$ cat config.mk
export PLATFORM = asap7
export DESIGN_NAME = rs232_mem_arbiter
export DESIGN_NICKNAME = d
export VERILOG_FILES = /design/src/rtl/rs232_mem_arbiter.sv
export SDC_FILE = /design/constraint.sdc
export NUM_CORES = 1
export LEC_CHECK = 0
export ABC_AREA = 1
export BUFFER_PORTS_ARGS = -buffer_cell BUFx2_ASAP7_75t_R
export CORE_ASPECT_RATIO = 1.2
export CORE_MARGIN = 0.75
export CORE_UTILIZATION = 30
export CORNER = WC
export DETAILED_ROUTE_END_ITERATION = 6
export GPL_TIMING_DRIVEN = 0
export PLACE_DENSITY = 0.59
export REMOVE_ABC_BUFFERS = 1
export SLEW_MARGIN = 0
export SYNTH_ARGS = -nofsm -noshare
export SYNTH_HDL_FRONTEND = slang
export SYNTH_SLANG_ARGS = --single-unit
$ cat constraint.sdc
# times in ps, capacitances in fF
create_clock -name clk -period 700 [get_ports clk]
set_input_delay 70 -clock clk [delete_from_list [all_inputs] [get_ports clk]]
set_output_delay 70 -clock clk [all_outputs]
set_load 5 [all_outputs]
$ cat src/rtl/rs232_mem_arbiter.sv
// Single-port memory arbiter: round-robin between the RS232 core (A) and a debug host (B),
// plus an erase sequencer that fills the whole array with ERASE_VALUE.
module rs232_mem_arbiter #(
   parameter int               ADDR_W         = 14,
   parameter int               DATA_W         = 8,
   parameter logic [DATA_W-1:0] ERASE_VALUE   = '0,
   parameter bit               ERASE_ON_RESET = 1'b1
) (
   input  logic              clk,
   input  logic              rst,
   input  logic              erase_req,
   output logic              end_of_erase,
   input  logic              a_req,
   input  logic              a_write,
   input  logic [ADDR_W-1:0] a_addr,
   input  logic [DATA_W-1:0] a_wdata,
   output logic              a_ack,
   output logic [DATA_W-1:0] a_rdata,
   input  logic              b_req,
   input  logic              b_write,
   input  logic [ADDR_W-1:0] b_addr,
   input  logic [DATA_W-1:0] b_wdata,
   output logic              b_ack,
   output logic [DATA_W-1:0] b_rdata,
   output logic [ADDR_W-1:0] mem_addr,
   output logic              mem_write,
   output logic [DATA_W-1:0] mem_data_in,
   input  logic [DATA_W-1:0] mem_data_out
);

   typedef enum logic [2:0] {S_ERASE, S_IDLE, S_WR, S_RD_ADDR, S_RD_DATA, S_DONE} state_t;

   state_t            state;
   logic [ADDR_W-1:0] cnt;
   logic              last_grant;  // 1 = B
   logic              grant_b;
   logic              a_eff, b_eff, pick_b;

   // A requester whose ack is high this cycle is still holding a stale req.
   assign a_eff  = a_req & ~a_ack;
   assign b_eff  = b_req & ~b_ack;
   assign pick_b = b_eff & (~a_eff | ~last_grant);

   always_ff @(posedge clk or negedge rst) begin
      if (!rst) begin
         state        <= ERASE_ON_RESET ? S_ERASE : S_IDLE;
         cnt          <= '0;
         last_grant   <= 1'b1;
         grant_b      <= 1'b0;
         end_of_erase <= 1'b0;
         mem_addr     <= '0;
         mem_write    <= 1'b0;
         mem_data_in  <= '0;
         a_ack        <= 1'b0;
         b_ack        <= 1'b0;
         a_rdata      <= '0;
         b_rdata      <= '0;
      end else begin
         mem_write <= 1'b0;
         a_ack     <= 1'b0;
         b_ack     <= 1'b0;
         case (state)
            S_ERASE: begin
               end_of_erase <= 1'b0;
               mem_addr     <= cnt;
               mem_data_in  <= ERASE_VALUE;
               mem_write    <= 1'b1;
               cnt          <= cnt + 1'b1;
               if (cnt == '1) state <= S_IDLE;
            end
            S_IDLE: begin
               if (erase_req) begin
                  end_of_erase <= 1'b0;
                  cnt          <= '0;
                  state        <= S_ERASE;
               end else begin
                  end_of_erase <= 1'b1;
                  if (a_eff | b_eff) begin
                     grant_b     <= pick_b;
                     last_grant  <= pick_b;
                     mem_addr    <= pick_b ? b_addr  : a_addr;
                     mem_data_in <= pick_b ? b_wdata : a_wdata;
                     state       <= (pick_b ? b_write : a_write) ? S_WR : S_RD_ADDR;
                  end
               end
            end
            S_WR: begin
               mem_write <= 1'b1;
               state     <= S_DONE;
            end
            S_RD_ADDR: state <= S_RD_DATA;
            S_RD_DATA: begin
               if (grant_b) b_rdata <= mem_data_out;
               else         a_rdata <= mem_data_out;
               state <= S_DONE;
            end
            S_DONE: begin
               if (grant_b) b_ack <= 1'b1;
               else         a_ack <= 1'b1;
               state <= S_IDLE;
            end
            default: state <= S_IDLE;
         endcase
      end
   end

endmodule

==> results of run 1 <==
cell type report:
cell class / count / area (sq um)
clock buffer: 14 / 1.82
clock inverter: 2 / 0.146
timing repair buffer: 105 / 8.33
tie: 61 / 2.67
sequential: 61 / 23.1
tap: 104 / 3.03
inverter: 74 / 3.35
fill: 839 / 100
multi-input combinational: 218 / 22.6
layer usage:
| metal | global-route usage | share of wire |
|---|---|---|
| M7 | 0 | 0 |
| M6 | 0 | 0 |
| M5 | 0.0369 | 0.076 |
| M4 | 0.0178 | 0.066 |
| M3 | 0.132 | 0.50 |
| M2 | 0.127 | 0.36 |
timing repair:
item,CTS,global route
pin swaps,1,1
hold buffers,2,0
endpoints found under the hold margin,6,0
gates cloned,0,1
setup endpoints to repair,6,6
metrics by stage:
| step | worst slack (ps) | instances | instance area [sq um] | setup TNS, ps | hold slack (ps) |
|---|---|---|---|---|---|
| after global routing | 8.14 | 639 | 65.1 | 0 | 1.32 |
| after detailed placement | -6.08 | 620 | 62.9 | -23.6 | 70.4 |
| after floorplan | 86.3 | 413 | 51.7 | 0 | 27.2 |
| final | 44.5 | 639 | 65.1 | 0 | 7.19 |
| after global placement | -3.87 | 617 | 62.0 | -11.1 | 80.6 |
| after CTS | 3.46 | 638 | 65.0 | 0 | 5.06 |
synthesized netlist by cell type:
| cell | number | area, sq um |
|---|---|---|
| NAND3x1 | 1 | 0.160 |
| INVx2 | 2 | 0.117 |
| AND3x1 | 8 | 0.700 |
| OA21x2 | 17 | 1.74 |
| AND2x4 | 1 | 0.146 |
| XOR2x2 | 1 | 0.160 |
| DFFASRHQNx1 | 61 | 23.1 |
| AOI211x1 | 3 | 0.525 |
| AND2x2 | 16 | 1.40 |
| NOR2x1 | 55 | 4.81 |
| OR2x2 | 1 | 0.0875 |
| AOI21x1 | 24 | 2.80 |
| INVx4 | 1 | 0.0875 |
| NOR2x2 | 3 | 0.437 |
| TIEHIx1 | 1 | 0.0437 |
| OAI22x1 | 9 | 1.31 |
| NOR3x1 | 2 | 0.321 |
| INVx3 | 1 | 0.0729 |
| AND4x2 | 2 | 0.233 |
| NAND2x2 | 3 | 0.437 |
| NAND2x1 | 17 | 1.49 |
| AOI22x1 | 8 | 1.17 |
| INVx1 | 70 | 3.06 |
| BUFx2 | 6 | 0.437 |
| BUFx6f | 2 | 0.292 |
| OAI21x1 | 20 | 2.33 |
| BUFx3 | 4 | 0.350 |
| OR3x1 | 1 | 0.0875 |
| AO21x1 | 25 | 2.19 |
where the power goes:
group | leakage (nW) | switching, W | internal, W | total (W)
Combinational | 436 | 0.000170 | 0.0000951 | 0.000265
Clock | 34.4 | 0.0000288 | 0.0000385 | 0.0000674
Sequential | 134 | 0.0000167 | 0.000121 | 0.000138
worst max-delay path, delay by kind of cell, from the launching register on:
family	cells	cell delay, ps
simple gates	6	401
compound gates	1	20
flops	1	126
buf+inv	1	59
registers in the layout, summed over array words and instances (netlist names):
register,count
b_ack,1
mem_data_in,8
grant_b,1
mem_write,1
last_grant,1
a_rdata,8
cnt,14
b_rdata,8
end_of_erase,1
a_ack,1
mem_addr,14
state,3
worst max path at each step:
| stage | slack, ps | from | endpoint | cells past startpoint |
|---|---|---|---|---|
| global placement | -4 | state[2]$_DFFE_PN0P_ | mem_addr[9]$_DFFE_PN0P_ | 8 |
| floorplan | 86 | state[2]$_DFFE_PN0P_ | mem_addr[13]$_DFFE_PN0P_ | 8 |
| finish | 44 | state[2]$_DFFE_PN0P_ | mem_addr[13]$_DFFE_PN0P_ | 8 |
| global route | 8 | state[2]$_DFFE_PN0P_ | mem_addr[13]$_DFFE_PN0P_ | 8 |
| CTS | 3 | state[2]$_DFFE_PN0P_ | mem_addr[13]$_DFFE_PN0P_ | 8 |
| detailed placement | -6 | state[2]$_DFFE_PN0P_ | mem_addr[13]$_DFFE_PN0P_ | 8 |
logic make-up (layout without fill, tap and decap cells):
group / Yosys count / after routing
xor+xnor: 1 / 1
flops: 61 / 61
other cells: 1 / 61
compound gates: 106 / 106
buf+inv: 86 / 195
simple gates: 110 / 111
==> results.md, run 1 <==
* Final net count at 589
* RSZ-0062 raised after global routing: no
* Mapped Area at 50.1 sq um
* Max clock buf depth at 2
* DRT iter0 DRCs at 77
* Synth warn at 1
* Outcome: completed
* DR WL M4 at 69 um
* Final WL at 1050 um
* Simple-gate area share of the yosys netlist at 0.206
* Router iterations before antenna repair at 4
* Final GP Congestion at 0.606
* CTS clk-pin slew, worst paths at 32 ps
* Antenna diodes at 0
* Final Max Slew Viols at 0
* Worst VDD drop at 0.00127 V
* WL M3 at 520 um
* Worst Reg2Reg Path Length in Cells at 8
* P per Cell Area at 7230 nW/um^2
* CTS sink cnt at 61
* CTS tree: done
* Worst slew pin tran at 267 ps
* H-tree depth at 3
* Crit Path Class: flip-flop to flip-flop
* FMAX at 1530 MHz
* Synth cell types at 29
* Commonest non-fill, non-tap cells in the layout: BUFx2 (101), INVx1 (69), DFFASRHQNx1 (61), TIEHIx1 (61), NOR2x1 (55)
* WHS Endpoint: mem_addr[3]$_DFFE_PN0P_
* Hold path depth at 3
* Final hold viol count at 0
* Most common cell on crit path: NAND2x2
* Worst Hold Class: input port to flip-flop
* Clock latency on the worst-skew pair at 90 ps
* DRC at 0
* Slowest stage delay, CP at 126 ps
* DIE HEIGHT at 15.7 um
* CTS Buf Count at 9
* Power Total at 0.000470 W
* I/O pin count at 101
* DR vias at 3601
* Minimum clock period at 656 ps
* XOR/XNOR Fraction of Synth Area at 0.00320
* WP data arrival at 714 ps
* CP required at 758 ps
* Max cap viols at 0
* Area grow syn2layout at 29.9%
* Slowest CP cell: DFFASRHQNx1
* Setup repair bufs after CTS at 0
* Hold wc startpoint: a_addr[3]
* CP Capture Type: flip-flop
* R2r endpoint: mem_addr[13]$_DFFE_PN0P_
* Combinational family with the most area after synthesis: compound AO/OA/AOI/OAI gates
* Max Clock Skew at 5.51 ps
* Post-route ant nets at 0
* Post-cts resize count at 0
* Final setup viols at 0
* Wire length on M2 at 379 um
* IO Port Bufs at 100
* Largest net degree at the start of global routing at 29
* Share of cells above drive strength 1 at 0.318
* Vias in the first global route at 3577
* Die area at 208 sq um
* Fin crit share at 0.936
* Initial core utilization at 0.303
* Syn Area/Cell at 0.137 sq um
* Crit Path Max Fanout at 22
* Reg2reg start: state[2]$_DFFE_PN0P_
* Grt total ovfl at 0
* #FFs+latches synth at 61
* Post-synthesis compound-gate area fraction at 0.241
* Core Area at 165 sq um
* Layout Utilization at 0.394
* Startpoint Class: flip-flop
* FP Rows at 52
* First-pass GRT wire length at 1680 um
* Adder-cell area share of the yosys netlist at 0
* Worst path cell trace: NAND2x2 > NOR2x2 > AND2x4 > NAND2x2 > NAND2x2 > INVx2 > NOR2x1 > AOI21x1
* Leakage at 605 nW
* Via-to-Cell Ratio at 5.64
* Wire length per cell at 1.64 um
* Sequential-to-total area share from yosys stat at 0.461
* Detail Placement HPWL at 812 um
* Commonest non-fill, non-tap cell in the layout: BUFx2
* Die X at 13.3 um
* Rel. slew slack at 0.166
* Post-synthesis instance total at 365
* Register-to-register setup slack at 44 ps
* CTS root buffer: BUFx4
* GRT Total Usage at 0.0640
Power figures use the tool's default switching activity.
==> run 2: changes to the inputs <==
Settings changed: ABC_AREA 1 to default.
Clock period 700 ps to 620 ps, I/O delays scaled along.
==> results.md, run 2 <==
* Outcome: completed
* Antenna diodes at 0 (unchanged)
* Main area contributors after synthesis: DFFASRHQNx1 (46%), INVx1 (4.8%), NAND2x1 (4.7%)
* Post-route ant nets at 0 (unchanged)
* Router iterations before antenna repair at 2 (-2)
* DRC at 0 (unchanged)
* Setup repair bufs after CTS at 0 (unchanged)
* Worst Hold Class: input port to async pin
* Synth warn at 1 (unchanged)
* GRT Total Usage at 0.0672 (+0.00321)
* Most common cell in the netlist: DFFASRHQNx1
* Setup_tns at 0 ps (unchanged)
* DRT iter0 DRCs at 95 (+23%)
* Area grow syn2layout at 26.1%
* I/O pin count at 101 (unchanged)
* Hold slack at 6.52 ps (-0.661 ps)
* Clock latency on the worst-skew pair at 91 ps (about the same)
* Wire length per cell at 1.83 um (+12%)
* Placed cells at 583 (-6.0%)
* WP data arrival at 576 ps (-137 ps)
* Post-synthesis instance total at 350 (-4.1%)
* Commonest non-fill, non-tap cell in the layout: BUFx2
* Worst slew pin tran at 265 ps (-1.85 ps)
* Hold Buf Count CTS at 8 (+6)
* Reg2reg start: state[0]$_DFFE_PN0P_
* Largest area contributor in the netlist: DFFASRHQNx1
* Minimum clock period at 514 ps (-141 ps)
* First-pass GRT wire length at 1790 um (+6.7%)
* Die X at 13.3 um (about the same)
* DIE HEIGHT at 15.7 um (about the same)
* Synth cell types at 41 (+41%)
* Grt total ovfl at 0 (unchanged)
* Crit Path Class: flip-flop to flip-flop
* Max cap viols at 0 (unchanged)
* Die area at 208 sq um (about the same)
* Startpoint Class: flip-flop
* Crit Path Max Fanout at 16 (-27%)
* Post-cts resize count at 0 (unchanged)
* Final hold viol count at 0 (unchanged)
* CP Capture Type: flip-flop
* CTS clk-pin slew, worst paths at 35 ps (+2 ps)
* Final setup viols at 0 (unchanged)
* Layout filler cell count at 858 (+2.3%)
* CTS Buf Count at 9 (unchanged)
* Rel. slew slack at 0.172 (+0.00579)
* Fin crit share at 0.829 (-0.107)
* Synth top area share at 0.461 (about the same)
* DR vias at 3871 (+7.5%)
* Largest regs: cnt: 14 flops, mem_addr: 14 flops
* Share of cells above drive strength 1 at 0.387 (+0.0696)
* FMAX at 1940 MHz (+27%)
* Final net count at 560 (-4.9%)
* Detail Placement HPWL at 857 um (+5.5%)
* Synth Flop Type: DFFASRHQNx1
* IO Port Bufs at 100 (unchanged)
* Post-Layout Cell Count at 610 (-4.5%)
* Worst VDD drop at 0.00136 V (+7.2%)
* H-tree depth at 3 (unchanged)
* CTS tree: done
* Largest net degree at the start of global routing at 31 (+6.9%)
* CTS root buffer: BUFx4
* #FFs+latches synth at 61 (unchanged)
* Vias in the first global route at 3779 (+5.6%)
* Leakage at 571 nW (-5.7%)
* Commonest non-fill, non-tap cells in the layout: BUFx2 (110), DFFASRHQNx1 (61), TIEHIx1 (61)
* CTS sink cnt at 61 (unchanged)
* Critical Path Source: state[0]$_DFFE_PN0P_
* Commonest cells post-synth: DFFASRHQNx1 (61), INVx1 (55), NAND2x1 (27)
* Mapped Area at 50.2 sq um (about the same)
* Core Area at 165 sq um (unchanged)
* Final GP Congestion at 0.528 (-13%)
* Final Max Slew Viols at 0 (unchanged)
* Via-to-Cell Ratio at 6.35 (+13%)
* Syn Area/Cell at 0.143 sq um (+4.4%)
* P per Cell Area at 8030 nW/um^2 (+11%)
* Max clock buf depth at 2 (unchanged)
* Sequential-to-total area share from yosys stat at 0.461 (about the same)
* Initial core utilization at 0.303 (about the same)
* RSZ-0062 raised after global routing: no
* Max Clock Skew at 6.25 ps (+0.736 ps)
* CP required at 682 ps (-76 ps)
* Power Total at 0.000508 W (+8.0%)
* Final WL at 1120 um (+6.6%)
* FP Rows at 52 (unchanged)
* Post-synth ARST share at 1.00 (unchanged)
==> run 2: final cells by class <==
cell class | count | area (sq um) | area share
Clock inverter | 6 | 0.569 | 0.00899
Inverter | 56 | 2.46 | 0.0390
Clock buffer | 10 | 1.09 | 0.0173
Tap cell | 104 | 3.03 | 0.0479
Tie cell | 61 | 2.67 | 0.0422
Timing Repair Buffer | 113 | 8.75 | 0.138
Multi-Input combinational cell | 199 | 21.5 | 0.341
Sequential cell | 61 | 23.1 | 0.366
==> run 2: layer usage <==
metal,wire length [um],vias up,track usage,share of wire
M1,-,1447,-,-
M2,425,2151,0.138,0.38
M3,555,209,0.140,0.50
M4,80,64,0.0211,0.072
M5,57,0,0.0292,0.051
M6,0,0,0,0
M7,0,-,0,0
==> run 2: power by group <==
group          total (W)  leakage, nW  internal (W)  switching (W)
Clock          0.0000662         27.7     0.0000291      0.0000370
Sequential      0.000172          134      0.000138      0.0000339
Combinational   0.000270          409      0.000117       0.000153
Total           0.000508          571      0.000284       0.000224
==> run 2: cells by family after synthesis <==
family	count (synthesis)	synth area share
AOI/OAI and AO/OA	100	0.237
and+or+nand+nor	96	0.183
buffers and inverters	89	0.108
DFF	61	0.461
xor gates and xnor gates	3	0.00959
other	1	0.000872
==> run 2: through the flow <==
| stage | setup slack (ps) | area [sq um] | utilization |
|---|---|---|---|
| after floorplan | 177 | 49.8 | - |
| after global placement | 116 | 60.1 | 0.364 |
| after detailed placement | 112 | 60.8 | 0.368 |
| after CTS | 110 | 63.0 | 0.381 |
| after global routing | 85.0 | 63.2 | 0.383 |
| final | 106 | 63.2 | 0.383 |
==> run 2: path summary, 6_finish.rpt <==
path,depth (start not counted),to,slack (ps)
worst max-delay path,4,mem_addr[0]$_DFFE_PN0P_,106
worst min-delay path,3,cnt[4]$_DFFE_PN0P_,7
worst max register to register,4,mem_addr[0]$_DFFE_PN0P_,106
worst min register to register,1,grant_b$_DFFE_PN0P_,96
max in group asynchronous,4,last_grant$_DFFE_PN1P_,522
min in group clk,3,state[0]$_DFFE_PN0P_,20
==> run 2: critical path: stages (launching register included) <==
cell and delay (ps):
DFFASRHQNx1 165, OR2x2 66, OR3x1 108, NAND2x1 84, OA211x2 58
==> run 3: changes to the inputs <==
Clock period 620 ps to 515 ps, I/O delays scaled along.
==> results.md, run 3 (synthesized netlist as in run 2, its figures left out) <==
* R2r endpoint: mem_addr[0]$_DFFE_PN0P_
* Power Total at 0.000617 W (+21%)
* Leakage at 579 nW (+1.4%)
* Layout Utilization at 0.386 (+0.00309)
* Core Area at 165 sq um (unchanged)
* WL M3 at 565 um (+1.8%)
* Fin area at 63.8 sq um (+0.81%)
* IO Port Bufs at 100 (unchanged)
* Combinational group share of total power at 0.541 (+0.009)
* CTS Buf Count at 9 (unchanged)
* Detail Placement HPWL at 857 um (unchanged)
* Fin crit share at 0.942 (+0.113)
* Vias in the first global route at 3802 (+0.61%)
* Clk pwr share at 0.129 (about the same)
* Seq pwr share at 0.330 (-0.008)
* Commonest non-fill, non-tap cell in the layout: BUFx2
* Max clock buf depth at 2 (unchanged)
* Router iterations before antenna repair at 3 (+1)
* Worst VDD drop at 0.00163 V (+20%)
* Hold wc startpoint: a_write
* WHS Endpoint: state[0]$_DFFE_PN0P_
* Reg2reg start: state[2]$_DFFE_PN0P_
* GRT Total Usage at 0.0674 (+0.000203)
* Setup_tns at 0 ps (unchanged)
* Antenna diodes at 0 (unchanged)
* Post-cts resize count at 0 (unchanged)
* Wire length on M2 at 418 um (-1.6%)
* Switch share at 0.439 (-0.00121)
* P per Cell Area at 9680 nW/um^2 (+20%)
* I/O pin count at 101 (unchanged)
* DR vias at 3883 (+0.31%)
* Net Sw Power at 0.000271 W (+21%)
* CTS root buffer: BUFx4
* DR WL M4 at 87 um (+8.8%)
* FP Rows at 52 (unchanged)
* CP Capture Type: flip-flop
* H-tree depth at 3 (unchanged)
* Final WL at 1130 um (+0.81%)
* First-pass GRT wire length at 1800 um (+0.39%)
* DRT iter0 DRCs at 89 (-6.3%)
* Wire length per cell at 1.83 um (-0.18%)
* Via-to-Cell Ratio at 6.30 (-0.67%)
* Grt total ovfl at 0 (unchanged)
* Crit Path Max Fanout at 16 (unchanged)
* Final hold viol count at 0 (unchanged)
* Area grow syn2layout at 27.1%
* Layout filler cell count at 863 (+0.58%)
* Final Max Slew Viols at 0 (unchanged)
* Internal power at 0.000346 W (+22%)
* Rel. slew slack at 0.176 (+0.00442)
* Hold path depth at 3
* Worst slew pin tran at 264 ps (-1.41 ps)
* Commonest non-fill, non-tap cells in the layout: BUFx2 (115), DFFASRHQNx1 (61), TIEHIx1 (61)
* Post-route ant nets at 0 (unchanged)
* Die area at 208 sq um (unchanged)
* Largest regs: cnt: 14 flops, mem_addr: 14 flops
* Max cap viols at 0 (unchanged)
* Final GP Congestion at 0.528 (unchanged)
* Worst Hold Class: input port to flip-flop
* CTS sink cnt at 61 (unchanged)
* FMAX at 2060 MHz (+6.0%)
* Hold slack at 9.78 ps (+3.25 ps)
* Die X at 13.3 um (unchanged)
* Final setup viols at 0 (unchanged)
* Final net count at 566 (+1.1%)
* Largest net degree at the start of global routing at 31 (unchanged)
* Worst Reg2Reg Path Length in Cells at 4 (unchanged)
* CTS tree: done
* Clock latency on the worst-skew pair at 91 ps (about the same)
* Crit Path Class: flip-flop to flip-flop
* CP required at 577 ps (-105 ps)
* Placed Area at 60.8 sq um (unchanged)
* Initial core utilization at 0.303 (unchanged)
* Outcome: completed
* Minimum clock period at 485 ps (-28.9 ps)
* Startpoint Class: flip-flop
* DIE HEIGHT at 15.7 um (unchanged)
* WP data arrival at 547 ps (-29 ps)
* Register-to-register setup slack at 30 ps (-76 ps)
* Max Clock Skew at 6.26 ps (+0.0151 ps)
* Share of cells above drive strength 1 at 0.395 (+0.00718)
* CTS clk-pin slew, worst paths at 35 ps (about the same)
* RSZ-0062 raised after global routing: no
* DRC at 0 (unchanged)
## run 3: metrics by stage
stage	worst slack, ps	instances
final	29.7	616
after global routing	7.99	616
after CTS	4.78	611
after detailed placement	7.29	583
after global placement	10.6	581
after floorplan	72.0	377
## run 3: final cells by class
cell class / count / area (sq um) / area share
tap: 104 / 3.03 / 0.0476
inverter: 56 / 2.46 / 0.0386
sequential: 61 / 23.1 / 0.363
clock buffer: 10 / 1.09 / 0.0172
timing repair buffer: 119 / 9.26 / 0.145
clock inverter: 6 / 0.569 / 0.00892
multi-input combinational: 199 / 21.5 / 0.338
tie: 61 / 2.67 / 0.0418
## run 3: per-layer routing
metal | GRT usage | part of all wire
M3 | 0.141 | 0.50
M6 | 0 | 0
M5 | 0.0292 | 0.050
M7 | 0 | 0
M4 | 0.0215 | 0.077
M2 | 0.138 | 0.37
## run 3: how the worst max path moves through the flow
stage | slack (ps) | start | to | depth (start not counted)
3_5_place_dp | 7 | state[0]$_DFFE_PN0P_ | mem_addr[13]$_DFFE_PN0P_ | 4
2_1_floorplan | 72 | state[0]$_DFFE_PN0P_ | a_rdata[0]$_DFFE_PN0P_ | 4
3_3_place_gp | 11 | state[0]$_DFFE_PN0P_ | mem_addr[5]$_DFFE_PN0P_ | 4
4_1_cts | 5 | state[0]$_DFFE_PN0P_ | mem_addr[0]$_DFFE_PN0P_ | 4
5_1_grt | 8 | state[2]$_DFFE_PN0P_ | mem_addr[0]$_DFFE_PN0P_ | 4
6_report | 30 | state[2]$_DFFE_PN0P_ | mem_addr[0]$_DFFE_PN0P_ | 4
## run 3: power by group through the flow
stage | sequential [W] | clock [W] | combinational (W)
after floorplan | 0.000204 | 0 | 0.000251
final | 0.000203 | 0.0000797 | 0.000334
after detailed placement | 0.000210 | 0 | 0.000325
after global placement | 0.000209 | 0 | 0.000321
after CTS | 0.000207 | 0.0000813 | 0.000327
after global routing | 0.000207 | 0.0000858 | 0.000350
## run 3: worst max-delay path, stage by stage (launching register included)
cell and delay [ps]:
DFFASRHQNx1 158, NAND2x2 40, OR3x1 112, NAND2x1 85
OA211x2 58
## run 3: timing repair
| action | CTS | global route |
|---|---|---|
| setup buffers | 0 | 5 |
| setup endpoints to repair | 0 | 37 |
| hold buffers | 12 | 0 |
| hold endpoints to repair | 48 | 0 |
